File: src/rtl/max_bound_accumulator_pkg.sv
// Shared types and constants for the constraint-bound max reduction path.
package max_bound_accumulator_pkg;

    // Bound width shared with the first-layer pairwise comparators.
    localparam int DEFAULT_WIDTH = 8;

    // Most-negative bound at the default width; identity element of max().
    localparam logic signed [DEFAULT_WIDTH-1:0] BOUND_MIN = {1'b1, {(DEFAULT_WIDTH-1){1'b0}}};

    typedef enum logic [1:0] {
        IDLE  = 2'd0,
        ACCUM = 2'd1,
        DONE  = 2'd2
    } state_t;

endpackage

File: src/rtl/max_bound_accumulator_step.sv
// One reduction step: fold an activated candidate into the running maximum.
// Kept combinational and stateless so a parallel tree variant can reuse it.
module bound_max_step #(
    parameter int WIDTH = max_bound_accumulator_pkg::DEFAULT_WIDTH
) (
    input  logic signed [WIDTH-1:0] acc,
    input  logic                    act_seen,
    input  logic signed [WIDTH-1:0] value,
    input  logic                    activation,
    output logic signed [WIDTH-1:0] acc_nxt,
    output logic                    act_seen_nxt
);

    // Inactive beats pass through untouched; ties keep the current value.
    always_comb begin
        acc_nxt      = acc;
        act_seen_nxt = act_seen | activation;
        if (activation && (value > acc))
            acc_nxt = value;
    end

endmodule

File: src/rtl/max_bound_accumulator.sv
// Serial max reduction of NUM_ITEMS tagged beats into a lower bound,
// with a start/done handshake toward the proposal/sampling logic.
module max_bound_accumulator
    import max_bound_accumulator_pkg::*;
#(
    parameter int WIDTH     = DEFAULT_WIDTH,
    parameter int NUM_ITEMS = 4,
    parameter int CNT_W     = 3
) (
    input  logic                    clk,
    input  logic                    rst_n,
    input  logic                    start,
    input  logic                    in_valid,
    output logic                    in_ready,
    input  logic signed [WIDTH-1:0] in_value,
    input  logic                    in_activation,
    output logic                    busy,
    output logic                    done,
    output logic signed [WIDTH-1:0] bound,
    output logic                    bound_valid
);

    localparam logic signed [WIDTH-1:0] ACC_MIN  = {1'b1, {(WIDTH-1){1'b0}}};
    localparam logic [CNT_W-1:0]        LAST_CNT = CNT_W'(NUM_ITEMS - 1);

    state_t                    state, state_nxt;
    logic signed [WIDTH-1:0]   acc;
    logic                      act_seen;
    logic [CNT_W-1:0]          count;
    logic signed [WIDTH-1:0]   step_acc;
    logic                      step_act;
    logic                      accept;
    logic                      final_beat;

    assign accept     = in_valid && (state == ACCUM);
    assign final_beat = accept && (count == LAST_CNT);

    assign in_ready = (state == ACCUM);
    assign busy     = (state == ACCUM);
    assign done     = (state == DONE);

    bound_max_step #(.WIDTH(WIDTH)) u_step (
        .acc          (acc),
        .act_seen     (act_seen),
        .value        (in_value),
        .activation   (in_activation),
        .acc_nxt      (step_acc),
        .act_seen_nxt (step_act)
    );

    // Next-state: the final beat wins over a coincident start; start in ACCUM restarts in place.
    always_comb begin
        state_nxt = state;
        case (state)
            IDLE:    if (start) state_nxt = ACCUM;
            ACCUM:   if (final_beat) state_nxt = DONE;
            DONE:    state_nxt = start ? ACCUM : IDLE;
            default: state_nxt = IDLE;
        endcase
    end

    // State register.
    always_ff @(posedge clk or negedge rst_n) begin
        if (!rst_n) state <= IDLE;
        else        state <= state_nxt;
    end

    // Datapath: running max, activation flag, beat counter and the held result.
    always_ff @(posedge clk or negedge rst_n) begin
        if (!rst_n) begin
            acc         <= ACC_MIN;
            act_seen    <= 1'b0;
            count       <= '0;
            bound       <= ACC_MIN;
            bound_valid <= 1'b0;
        end else begin
            case (state)
                ACCUM: begin
                    if (final_beat) begin
                        bound       <= step_acc;
                        bound_valid <= step_act;
                        acc         <= ACC_MIN;
                        act_seen    <= 1'b0;
                        count       <= '0;
                    end else if (start) begin
                        // Abort: any beat presented this cycle is dropped.
                        acc      <= ACC_MIN;
                        act_seen <= 1'b0;
                        count    <= '0;
                    end else if (accept) begin
                        acc      <= step_acc;
                        act_seen <= step_act;
                        count    <= count + CNT_W'(1);
                    end
                end
                default: begin
                    if (start) begin
                        acc      <= ACC_MIN;
                        act_seen <= 1'b0;
                        count    <= '0;
                    end
                end
            endcase
        end
    end

endmodule

File: config.mk
export PLATFORM = asap7
export DESIGN_NAME = max_bound_accumulator
export DESIGN_NICKNAME = d
export VERILOG_FILES = /design/src/rtl/max_bound_accumulator_pkg.sv /design/src/rtl/max_bound_accumulator_step.sv /design/src/rtl/max_bound_accumulator.sv
export SDC_FILE = /design/constraint.sdc
export NUM_CORES = 1
export LEC_CHECK = 0
export BUFFER_PORTS_ARGS = -buffer_cell BUFx2_ASAP7_75t_R
export CAP_MARGIN = 20
export CORE_ASPECT_RATIO = 1.25
export CORE_MARGIN = 2.5
export CORE_UTILIZATION = 45
export CORNER = TC
export DETAILED_ROUTE_END_ITERATION = 8
export GPL_TIMING_DRIVEN = 0
export PLACE_DENSITY = 0.76
export SETUP_SLACK_MARGIN = 5.0
export SYNTH_ARGS = -nofsm -noshare
export SYNTH_HDL_FRONTEND = slang
export SYNTH_SLANG_ARGS = --single-unit
File: constraint.sdc
# times in ps, capacitances in fF
create_clock -name clk -period 380 [get_ports clk]
set_input_delay 76 -clock clk [delete_from_list [all_inputs] [get_ports clk]]
set_output_delay 76 -clock clk [all_outputs]
set_load 2 [all_outputs]
# --- Word level (Yosys, flattened, before mapping) ---
# Cells that the tools add are included.
# Widths: inputs -> output; s select.
word_totals:
  regBits: 23
  in_bits: 13
  out_inout_bits: 12
  elab_cells: 43
op_classes:
  addsub: 1
  n_lt_le_gt_ge: 1
  eq_ne: 5
  mux: 20
  bitwise: 1
  reduce_logical: 9
ops:
  columns: ["operator", "count"]
  rows:
  - ["$mux 8", 6]
  - ["$mux 3", 5]
  - ["$gt 8x8->1", 1]
  - ["$mux 1", 6]
  - ["$pmux 2 s3", 1]
  - ["$reduce_and 2->1", 3]
  - ["$mux 2", 2]
  - ["$add 3x1->3 const B", 1]
  - ["$eq 3x2->1 const B", 1]
  - ["$logic_and 1x1->1", 3]
  - ["$reduce_bool 3->1", 1]
  - ["$eq 2x1->1 const B", 1]
  - ["$eq 2x2->1 const B", 1]
  - ["$logic_not 2->1", 1]
  - ["$ne 2x1->1 const B", 1]
  - ["$ne 2x2->1 const B", 1]
  - ["$reduce_bool 2->1", 1]
  - ["$or 1x1->1", 1]

# --- Depth between registers and ports, before layout ---
# Gate-level depths: netlist of run 1.
logic_depth:
  word_depth: 7
  depth_mapped: 8
  ltp_nobuf: 8

# --- Cells and area by module ---
# Synthesis of run 1 repeated with hierarchy kept, for this count alone.
hier_totals:
  hier_cells: 150
  hier_area_um2: 20.529
by_module_without_submodules:
  columns: ["module", "instances", "cells_each", "area_each_um2", "seq_area_each_um2"]
  rows:
  - ["max_bound_accumulator", 1, 95, 14.740, 8.719]
  - ["bound_max_step", 1, 55, 5.788, 0.000]

# --- Least setup slack after synthesis of run 1 ---
# No wires, ideal clock.
synth_path:
  path_kind: "register to register"
  startpoint: "register acc[1]"
  endpoint: "register bound[6]"
  setup_ps: 18.8
  t_arrival_ps: 292.8
  t_required_ps: 361.2
  setup_slack_ps: 68.4
  stages_incl_launch_ff: 8
  path_buffers: 1
  period_less_slack_ps: 311.6
  cell_sequence: "DFFASRHQNx1 XNOR2x2 OR5x1 OA31x2 OA211x2 BUFx3 NOR2x1 OA22x2"
synth_between:
  elab_chain_len: 3
synth_lines:
  columns: ["item", "line", "rtl"]
  rows:
  - ["start: declaration", "max_bound_accumulator.sv:27", "logic signed [WIDTH-1:0] acc;"]
  - ["start signal: assignment", "max_bound_accumulator.sv:91", "acc <= step_acc;"]
  - ["$gt 8x8->1", "max_bound_accumulator_step.sv:18", "if (activation && (value > acc))"]
  - ["$logic_and 1x1->1", "max_bound_accumulator_step.sv:18", null]
  - ["$mux 8", "max_bound_accumulator_step.sv:18", null]
  - ["end signal: assignment", "max_bound_accumulator.sv:80", "bound <= step_acc;"]
  - ["end: declaration", "max_bound_accumulator.sv:19", "output logic signed [WIDTH-1:0] bound,"]
# No other way between the ends.
# A chain may end at the register's enable or synchronous reset.

# --- Worst setup path in the final report of run 1 ---
layout_path:
  startpoint: "register acc[1]"
  endpoint: "register acc[5]"
layout_between:
  elab_chain_len: 7
layout_lines:
  columns: ["item", "line", "rtl"]
  rows:
  - ["$gt 8x8->1", "max_bound_accumulator_step.sv:18", null]
  - ["$logic_and 1x1->1", "max_bound_accumulator_step.sv:18", null]
  - ["$mux 8", "max_bound_accumulator_step.sv:18", null]
  - ["$mux 8", "max_bound_accumulator.sv:90", "end else if (accept) begin"]
  - ["$mux 8", "max_bound_accumulator.sv:85", "end else if (start) begin"]
  - ["$mux 8", "max_bound_accumulator.sv:79", "if (final_beat) begin"]
  - ["$mux 8", "max_bound_accumulator.sv:77", "case (state)"]
# No other way between the ends. The select of a mux whose other input is x is not followed.

==> results of run 1 <==
[layout make-up]
type                            count  area, um^2  area share
Multi-Input combinational cell     79        8.85       0.376
Tap cell                           52        1.52      0.0644
Sequential cell                    23        8.72       0.370
Tie cell                           23        1.01      0.0427
Timing Repair Buffer               24        1.75      0.0743
Buffer                              5       0.452      0.0192
Inverter                           22       0.962      0.0409
Clock buffer                        4       0.292      0.0124
[through the flow]
stage / instance area, um^2 / std cells / worst slack, ps / utilization
after global routing: 23.5 / 232 / 37.5 / 0.586
after global placement: 23.3 / 228 / 34.1 / 0.579
after floorplan: 20.0 / 152 / 68.4 / -
after CTS: 23.5 / 232 / 45.7 / 0.586
final: 23.5 / 232 / 44.8 / 0.586
after detailed placement: 23.3 / 228 / 30.7 / 0.579
[power by group]
group          total (uW)  internal (uW)  switching, uW
registers            95.5           84.9           10.6
logic                99.0           48.9           50.1
clock network        31.9           10.8           21.1
[worst reg2reg max path: stages (launching register included)]
cell	delay, ps
DFFASRHQNx1	83
XNOR2x2	45
OR5x1	53
OA31x2	27
OA211x2	45
OAI21x1	32
AO32x1	35
[layout by cell type, fill, tap and decap left out, drive strengths merged]
cell type,instances
AND2,5
AND3,2
AND4,2
AO21,9
AO22,3
AO221,1
AO32,7
AOI211,2
BUF,33
DFFASRHQN,23
INV,22
MAJ,1
NAND2,5
NAND3,1
NOR2,12
OA21,3
OA211,1
OA22,7
OA31,1
OAI21,2
OR2,2
OR3,4
OR4,1
OR5,1
TIEHI,23
XNOR2,3
XOR2,4
[per-layer routing]
metal	wire (um)	vias to the layer above
M1	-	521
M2	120	744
M3	203	71
M4	33	20
M5	30	0
M6	0	0
M7	0	-
[final timing paths]
| check | start | endpoint | slack [ps] | cells after the start |
|---|---|---|---|---|
| worst max-delay path | acc[1] | acc[5] | 45 | 6 |
| worst min-delay path | rst_n | bound[1] | 35 | 1 |
| worst max register to register | acc[1] | acc[5] | 45 | 6 |
| worst min register to register | bound[7] | bound[7] | 53 | 1 |
| max in group asynchronous | rst_n | acc[7] | 289 | 1 |
| min in group clk | start | count[2] | 37 | 2 |
[sequential cells by signal, summed over array words and instances, names as in the netlist]
| signal | cells |
|---|---|
| act_seen | 1 |
| bound | 8 |
| count | 3 |
| state | 2 |
| acc | 8 |
| bound_valid | 1 |
[cell families after synthesis]
family                     Yosys count  synth area share
DFF                                 23             0.458
buffers and inverters               27            0.0743
other                                1           0.00230
AOI/OAI and AO/OA                   36             0.231
and+or+nand+nor                     35             0.169
xor gates and xnor gates             7            0.0590
adders and majority gates            1           0.00690
==> key figures, run 1 <==
Synth
  – Cell count after synthesis: 130
  – Synth Warn #: 1
  – Most frequent cell after synthesis: DFFASRHQNx1
  – Top cells by area, synth: DFFASRHQNx1, NOR2x1, OA22x2
  – Yosys cell types: 29
  – Register area share after synthesis: 0.458
  – Async SR Flop Fraction: 1.00
  – Flops & latches, synth: 23
  – Leading area contributor after synthesis: DFFASRHQNx1
  – Mapped Area: 19.0 um^2
  – Synth Area per Inst: between 0.1 and 0.15 um^2
  – Commonest cells post-synth: DFFASRHQNx1, INVx1, NOR2x1
  – Post-synth top area share: 0.458
  – Synth Flop Type: DFFASRHQNx1

STA
  – RSZ-0062 raised after global routing: false
  – Final Hold Viols: 0
  – Setup Skew: 4.39 ps
  – Slew @ Worst Pin: 107 ps
  – # setup viols final: 0
  – Final Critical Period: 335 ps
  – Max Fclk: 2980 MHz
  – Pins Over Slew Limit: 0
  – Hold_ws: 34.6 ps
  – Period utilization: 0.882
  – Worst relative slew slack: 0.664
  – Setup TNS: 0 ps

Place
  – Input/output buffers: 24
  – Post-DP HPWL: around 310 um
  – GPL Wtd Cong: approximately 0.46

Die
  – Ports: 25
  – Initial core utilization: 0.474
  – Die width: 10.8 um
  – Die extent in y: between 10 and 15 um
  – Die area: 133 um^2
  – Core ar.: 40.2 um^2
  – Rows: 26

Run
  – Max-Cap Viols: 0

Setup path
  – WS Path Type: reg2reg
  – WP buf/inv: 0
  – Crit-path cells: XNOR2x2 -> OR5x1 -> OA31x2 -> OA211x2 -> OAI21x1 -> AO32x1
  – Crit end category: register
  – Data required, critical path: 412 ps
  – Slowest CP cell: DFFASRHQNx1
  – CP delay by family, top: compound AO/OA/AOI/OAI gates
  – CP arrival: around 370 ps
  – Critical path's largest stage delay: a little over 80 ps
  – Max FO, Critical Path: 7
  – Startpoint Class: register

Route
  – DR vias/cell: 5.84
  – Via count: ~1400
  – Starting DRT DRC Count: 45
  – Antenna-violating nets left: 0
  – WL per Instance: 1.67 um
  – First-pass DRT Iterations: 2
  – DRC: 0
  – Final wirelength: 388 um

Clocking
  – CTS tree: built
  – CTS Buffer Depth: 2
  – H-tree Lvls: 1
  – Sink Count: 23
  – Clock-pin slew on the worst setup and hold paths: 38 ps
  – Setup Fix Bufs, Post-CTS: 0
  – Root Driver: BUFx2
  – # hold bufs at CTS: 0
  – CTS buffer count: 3
  – Post-CTS Resized: 0
  – Worst-Skew Late Latency: between 40 and 50 ps

GRT
  – M2 Resource Use GR: 0.0696
  – Global routing usage on M3: 0.0766
  – Gr ovfl total: 0
  – Overall routing resource usage: 0.0369
  – Vias in the first global route: between 1000 and 1500
  – M4 usage: 0.0131
  – Grt peak-use layer: M3
  – Largest net degree at the start of global routing: 24
  – First-pass GRT wire length: 621 um

Power
  – Pwr Total: 226 uW
  – Power density cells: 9620 nW/um^2
  – Worst VDD drop: 3.37 mV
  – Static Leak: 0.0142 uW

Cells and area
  – Nets: 194
  – Area delta synth->final: 23.8%
  – Share of cells above drive strength 1: 0.333
  – Ant diodes: 0
  – Layout fillers: 236

Status
  – Status: completed

Min path
  – Worst hold path class: in2async
(Power assumes the default switching activity.)
==> inputs of run 2 (changes only) <==
CORE_ASPECT_RATIO = default   (was 1.25)
RECOVER_POWER = 25   (was default)
==> run 2 against run 1 <==
- critical path type unchanged
- critical path depth grew 1
- combinational power is essentially flat
- global-route usage shrank 0.31 points
- core utilization is essentially flat
- worst hold slack gained 2.5 ps
- sequential share of layout area grew 0.28 points
- fmax shrank 0.17%
- final cell count shrank 2.6%
==> key figures, run 2 (synthesized netlist as in run 1, its figures left out) <==
Place
  – Post-DP HPWL: 296 um (was 312 um)
  – Cell Area, Placed: 23.1 um^2 (was 23.3 um^2)
  – Input/output buffers: 24 (unchanged)
  – GPL Wtd Cong: 0.475 (was 0.461)

Die
  – Rows: 23 (was 26)
  – Initial core utilization: 0.477 (was 0.474)
  – Die width: 11.5 um (was 10.8 um)
  – Die extent in y: 11.5 um (was 12.3 um)
  – Die area: 132 um^2 (was 133 um^2)
  – Core ar.: 39.9 um^2 (was 40.2 um^2)
  – Ports: 25 (unchanged)

Min path
  – Worst hold path class: in2async (unchanged)

Power
  – Static Leak: 0.0142 uW (unchanged)
  – Power density cells: 9660 nW/um^2 (was 9620 nW/um^2)
  – Worst VDD drop: 2.88 mV (was 3.37 mV)

Clocking
  – Setup Fix Bufs, Post-CTS: 0 (unchanged)
  – CTS tree: built (unchanged)
  – # hold bufs at CTS: 0 (unchanged)
  – CTS buffer count: 3 (unchanged)
  – Clock-pin slew on the worst setup and hold paths: 37 ps (was 38 ps)
  – Worst-Skew Late Latency: 47 ps (was 48 ps)
  – H-tree Lvls: 1 (unchanged)
  – CTS Buffer Depth: 2 (unchanged)
  – Sink Count: 23 (unchanged)
  – Root Driver: BUFx2 (unchanged)
  – Post-CTS Resized: 0 (unchanged)

Cells and area
  – Ant diodes: 0 (unchanged)
  – Commonest cells after routing, fill and taps aside: BUFx2, DFFASRHQNx1, TIEHIx1 (unchanged)
  – Fin area: 23.4 um^2 (was 23.5 um^2)
  – Share of cells above drive strength 1: 0.333 (unchanged)
  – Area delta synth->final: 22.8% (was 23.8%)
  – Nets: 194 (unchanged)
  – Commonest non-fill, non-tap cell in the layout: BUFx2 (unchanged)
  – Post-layout util: 0.586 (about the same)
  – Biggest regs: acc (8), bound (8), count (3) (unchanged)

STA
  – Period utilization: 0.884 (was 0.882)
  – Max Fclk: 2980 MHz (about the same)
  – Final Critical Period: 336 ps (was 335 ps)
  – # setup viols final: 0 (unchanged)
  – Worst relative slew slack: 0.666 (was 0.664)
  – RSZ-0062 raised after global routing: false (unchanged)
  – Pins Over Slew Limit: 0 (unchanged)
  – Final Hold Viols: 0 (unchanged)
  – Setup Skew: 4.04 ps (was 4.39 ps)
  – Slew @ Worst Pin: 107 ps (about the same)
  – Setup TNS: 0 ps (unchanged)

Route
  – Final wirelength: 377 um (was 388 um)
  – M3 wire len: 180 um (was 203 um)
  – M2 wire length: 137 um (was 120 um)
  – First-pass DRT Iterations: 3 (was 2)
  – Antenna-violating nets left: 0 (unchanged)
  – WL per Instance: 1.67 um (about the same)
  – DRC: 0 (unchanged)
  – Routed length on M4: 31 um (was 33 um)
  – Via count: 1333 (was 1356)
  – Starting DRT DRC Count: 23 (was 45)
  – DR vias/cell: 5.90 (was 5.84)

Setup path
  – Max FO, Critical Path: 10 (was 7)
  – Startpoint Class: register (unchanged)
  – Critical path's largest stage delay: 82 ps (was 83 ps)
  – Slowest CP cell: DFFASRHQNx1 (unchanged)
  – WP buf/inv: 1 (was 0)
  – Crit end category: register (unchanged)
  – CP arrival: 368 ps (was 367 ps)
  – WS Path Type: reg2reg (unchanged)
  – CP delay by family, top: compound AO/OA/AOI/OAI gates (unchanged)
  – Data required, critical path: 412 ps (about the same)
  – Crit-path cells: XNOR2x2 -> OR5x1 -> OA31x2 -> OA211x2 -> BUFx3 -> NOR2x1 -> OA22x2 (was XNOR2x2 -> OR5x1 -> OA31x2 -> OA211x2 -> OAI21x1 -> AO32x1)

GRT
  – Vias in the first global route: 1299 (was 1297)
  – Gr ovfl total: 0 (unchanged)
  – First-pass GRT wire length: 591 um (was 621 um)
  – Largest net degree at the start of global routing: 24 (unchanged)
  – Overall routing resource usage: 0.0339 (was 0.0369)

Run
  – Max-Cap Viols: 0 (unchanged)

Status
  – Status: completed (unchanged)
## run 2: area by class of cell
| class | count | area [um^2] |
|---|---|---|
| fillers | 228 | 16.5 |
| tie cells | 23 | 1.01 |
| clock buffers | 4 | 0.292 |
| flip-flops and latches | 23 | 8.72 |
| multi-input cells | 79 | 8.85 |
| plain buffers | 5 | 0.452 |
| well taps | 46 | 1.34 |
| inverters | 22 | 0.962 |
| repair buffers | 24 | 1.75 |
## run 2: routing by layer
| layer | part of all wire | track usage | vias up |
|---|---|---|---|
| M1 | - | - | 521 |
| M2 | 0.36 | 0.0651 | 733 |
| M3 | 0.48 | 0.0679 | 62 |
| M4 | 0.082 | 0.0122 | 17 |
| M5 | 0.074 | 0.0203 | 0 |
| M6 | 0 | 0 | 0 |
| M7 | 0 | 0 | - |
## run 2: metrics by stage
step / power (uW) / cells / hold WS, ps / worst slack (ps)
after floorplan: 166 / 152 / 49.3 / 68.4
after global placement: 197 / 222 / 56.4 / 35.1
after detailed placement: 199 / 222 / 57.2 / 29.4
after CTS: 229 / 226 / 36.0 / 45.4
after global routing: 235 / 226 / 35.9 / 37.2
final: 226 / 226 / 37.1 / 44.2
## run 2: where the power goes
group / switching (uW) / internal (uW) / leakage (uW)
clock: 20.4 / 10.8 / 0.000273
sequential: 10.4 / 85.0 / 0.00371
combinational: 50.4 / 48.9 / 0.0102
## run 2: final timing paths
kind | startpoint | to | slack [ps] | cells past startpoint
max in group asynchronous | rst_n | acc[7] | 288 | 1
min in group clk | start | count[1] | 39 | 2
min | rst_n | bound[1] | 37 | 1
max | acc[1] | bound[5] | 44 | 7
min reg2reg | bound[7] | bound[7] | 55 | 1
max reg2reg | acc[1] | bound[5] | 44 | 7
==> inputs of run 3 (changes only) <==
PLACE_DENSITY = 0.71   (was 0.76)
==> run 3 against run 2 <==
- global-route usage rose by 0.099 points
- core utilization did not move
- final cell count did not move
- routed wire length rose by 1.1%
- critical path depth did not move
- setup slack improved by 2.7 ps
- sequential power barely moved
- critical path type unchanged
==> key figures, run 3 (synthesized netlist as in run 1, its figures left out) <==
Setup path
  – Worst r2r src: acc[1] (unchanged)
  – Data required, critical path: 414 ps (was 412 ps)
  – CP arrival: 367 ps (was 368 ps)
  – R2r worst-path depth: 7 (unchanged)
  – Startpoint Class: register (unchanged)
  – End of the critical path: bound[5] (unchanged)
  – WS Path Type: reg2reg (unchanged)
  – Flop2flop setup slack: 47 ps (was 44 ps)
  – Crit path from: acc[1] (unchanged)
  – Crit end category: register (unchanged)
  – Max FO, Critical Path: 10 (unchanged)
  – Worst R2R End: bound[5] (unchanged)

STA
  – Worst relative slew slack: 0.666 (about the same)
  – Pins Over Slew Limit: 0 (unchanged)
  – Setup Skew: 4.41 ps (was 4.04 ps)
  – Setup TNS: 0 ps (unchanged)
  – RSZ-0062 raised after global routing: false (unchanged)
  – Max Fclk: 3000 MHz (was 2980 MHz)
  – Final Hold Viols: 0 (unchanged)
  – # setup viols final: 0 (unchanged)
  – Setup WS post-layout: 46.8 ps (was 44.2 ps)
  – Slew @ Worst Pin: 107 ps (about the same)
  – Final Critical Period: 333 ps (was 336 ps)
  – Period utilization: 0.877 (was 0.884)

Min path
  – Worst hold path class: in2async (unchanged)

Route
  – DR vias/cell: 5.89 (was 5.90)
  – Antenna-violating nets left: 0 (unchanged)
  – First-pass DRT Iterations: 3 (unchanged)
  – M2 wire length: 137 um (unchanged)
  – Starting DRT DRC Count: 51 (was 23)
  – Final wirelength: 381 um (was 377 um)
  – Via count: 1331 (was 1333)
  – DRC: 0 (unchanged)
  – WL per Instance: 1.69 um (was 1.67 um)
  – M3 wire len: 179 um (was 180 um)
  – Routed length on M4: 40 um (was 31 um)

Power
  – Power density cells: 9690 nW/um^2 (was 9660 nW/um^2)
  – Static Leak: 0.0142 uW (unchanged)
  – Worst VDD drop: 2.57 mV (was 2.88 mV)

Die
  – Rows: 23 (unchanged)
  – Initial core utilization: 0.477 (unchanged)
  – Ports: 25 (unchanged)
  – Core ar.: 39.9 um^2 (unchanged)
  – Die area: 132 um^2 (unchanged)
  – Die width: 11.5 um (unchanged)
  – Die extent in y: 11.5 um (unchanged)

Clocking
  – CTS tree: built (unchanged)
  – Worst-Skew Late Latency: 49 ps (was 47 ps)
  – H-tree Lvls: 1 (unchanged)
  – CTS buffer count: 3 (unchanged)
  – Post-CTS Resized: 0 (unchanged)
  – Sink Count: 23 (unchanged)
  – Clock-pin slew on the worst setup and hold paths: 39 ps (was 37 ps)
  – CTS Buffer Depth: 2 (unchanged)
  – Setup Fix Bufs, Post-CTS: 0 (unchanged)
  – Root Driver: BUFx2 (unchanged)
  – # hold bufs at CTS: 0 (unchanged)

Cells and area
  – Biggest regs: acc (8), bound (8), count (3) (unchanged)
  – Ant diodes: 0 (unchanged)
  – Fin area: 23.4 um^2 (unchanged)
  – Area delta synth->final: 22.8% (unchanged)
  – Share of cells above drive strength 1: 0.333 (unchanged)
  – Layout fillers: 228 (unchanged)
  – Commonest cells after routing, fill and taps aside: BUFx2, DFFASRHQNx1, TIEHIx1 (unchanged)
  – Commonest non-fill, non-tap cell in the layout: BUFx2 (unchanged)
  – Nets: 194 (unchanged)

Run
  – Max-Cap Viols: 0 (unchanged)

GRT
  – Overall routing resource usage: 0.0348 (was 0.0339)
  – First-pass GRT wire length: 601 um (was 591 um)
  – Vias in the first global route: 1269 (was 1299)
  – Largest net degree at the start of global routing: 24 (unchanged)
  – Gr ovfl total: 0 (unchanged)

Place
  – Post-Place Worst Slack: 31.8 ps (was 29.4 ps)
  – Post-DP HPWL: 302 um (was 296 um)
  – Cell Area, Placed: 23.1 um^2 (unchanged)
  – GPL Wtd Cong: 0.471 (was 0.475)
  – Input/output buffers: 24 (unchanged)

Status
  – Status: completed (unchanged)
-- run 3: metrics by stage --
| stage | utilization | cells | hold WS (ps) | power (uW) |
|---|---|---|---|---|
| floorplan | - | 152 | 49.3 | 166 |
| global placement | 0.578 | 222 | 56.4 | 197 |
| detailed placement | 0.578 | 222 | 59.1 | 199 |
| CTS | 0.586 | 226 | 36.6 | 229 |
| global route | 0.586 | 226 | 35.3 | 237 |
| finish | 0.586 | 226 | 35.8 | 226 |
-- run 3: worst min-delay path by stage --
stage          startpoint  endpoint  slack [ps]  cells after the start
6_report            rst_n    acc[1]          36                      1
5_1_grt             start  count[1]          35                      2
4_1_cts             rst_n    acc[1]          37                      1
3_5_place_dp     bound[7]  bound[7]          59                      1
3_3_place_gp     bound[7]  bound[7]          56                      1
2_1_floorplan       rst_n    acc[7]          49                      0
-- run 3: critical path: stages, from the launching register on --
cell	delay, ps
DFFASRHQNx1	81
XNOR2x2	43
OR5x1	53
OA31x2	27
OA211x2	45
BUFx3	30
NOR2x1	13
OA22x2	23
-- run 3: layer usage --
metal  track usage  vias to the layer above  part of all wire
M7               0                        -                 0
M6               0                        0                 0
M5          0.0164                        0             0.060
M4          0.0196                       18              0.10
M3          0.0656                       66              0.47
M2          0.0696                      726              0.36
M1               -                      521                 -
-- run 3: layout make-up --
type | instances | area [um^2] | share of cell area
Tie cell | 23 | 1.01 | 0.0430
Tap cell | 46 | 1.34 | 0.0574
Sequential cell | 23 | 8.72 | 0.373
Clock buffer | 4 | 0.292 | 0.0125
Timing Repair Buffer | 24 | 1.75 | 0.0749
Inverter | 22 | 0.962 | 0.0412
Multi-Input combinational cell | 79 | 8.85 | 0.379
Buffer | 5 | 0.452 | 0.0193
-- run 3: where the power goes --
group	leakage, uW	switching (uW)	internal [uW]
clock	0.000273	21.4	10.8
combinational	0.0102	50.0	48.9
sequential	0.00371	10.4	84.9
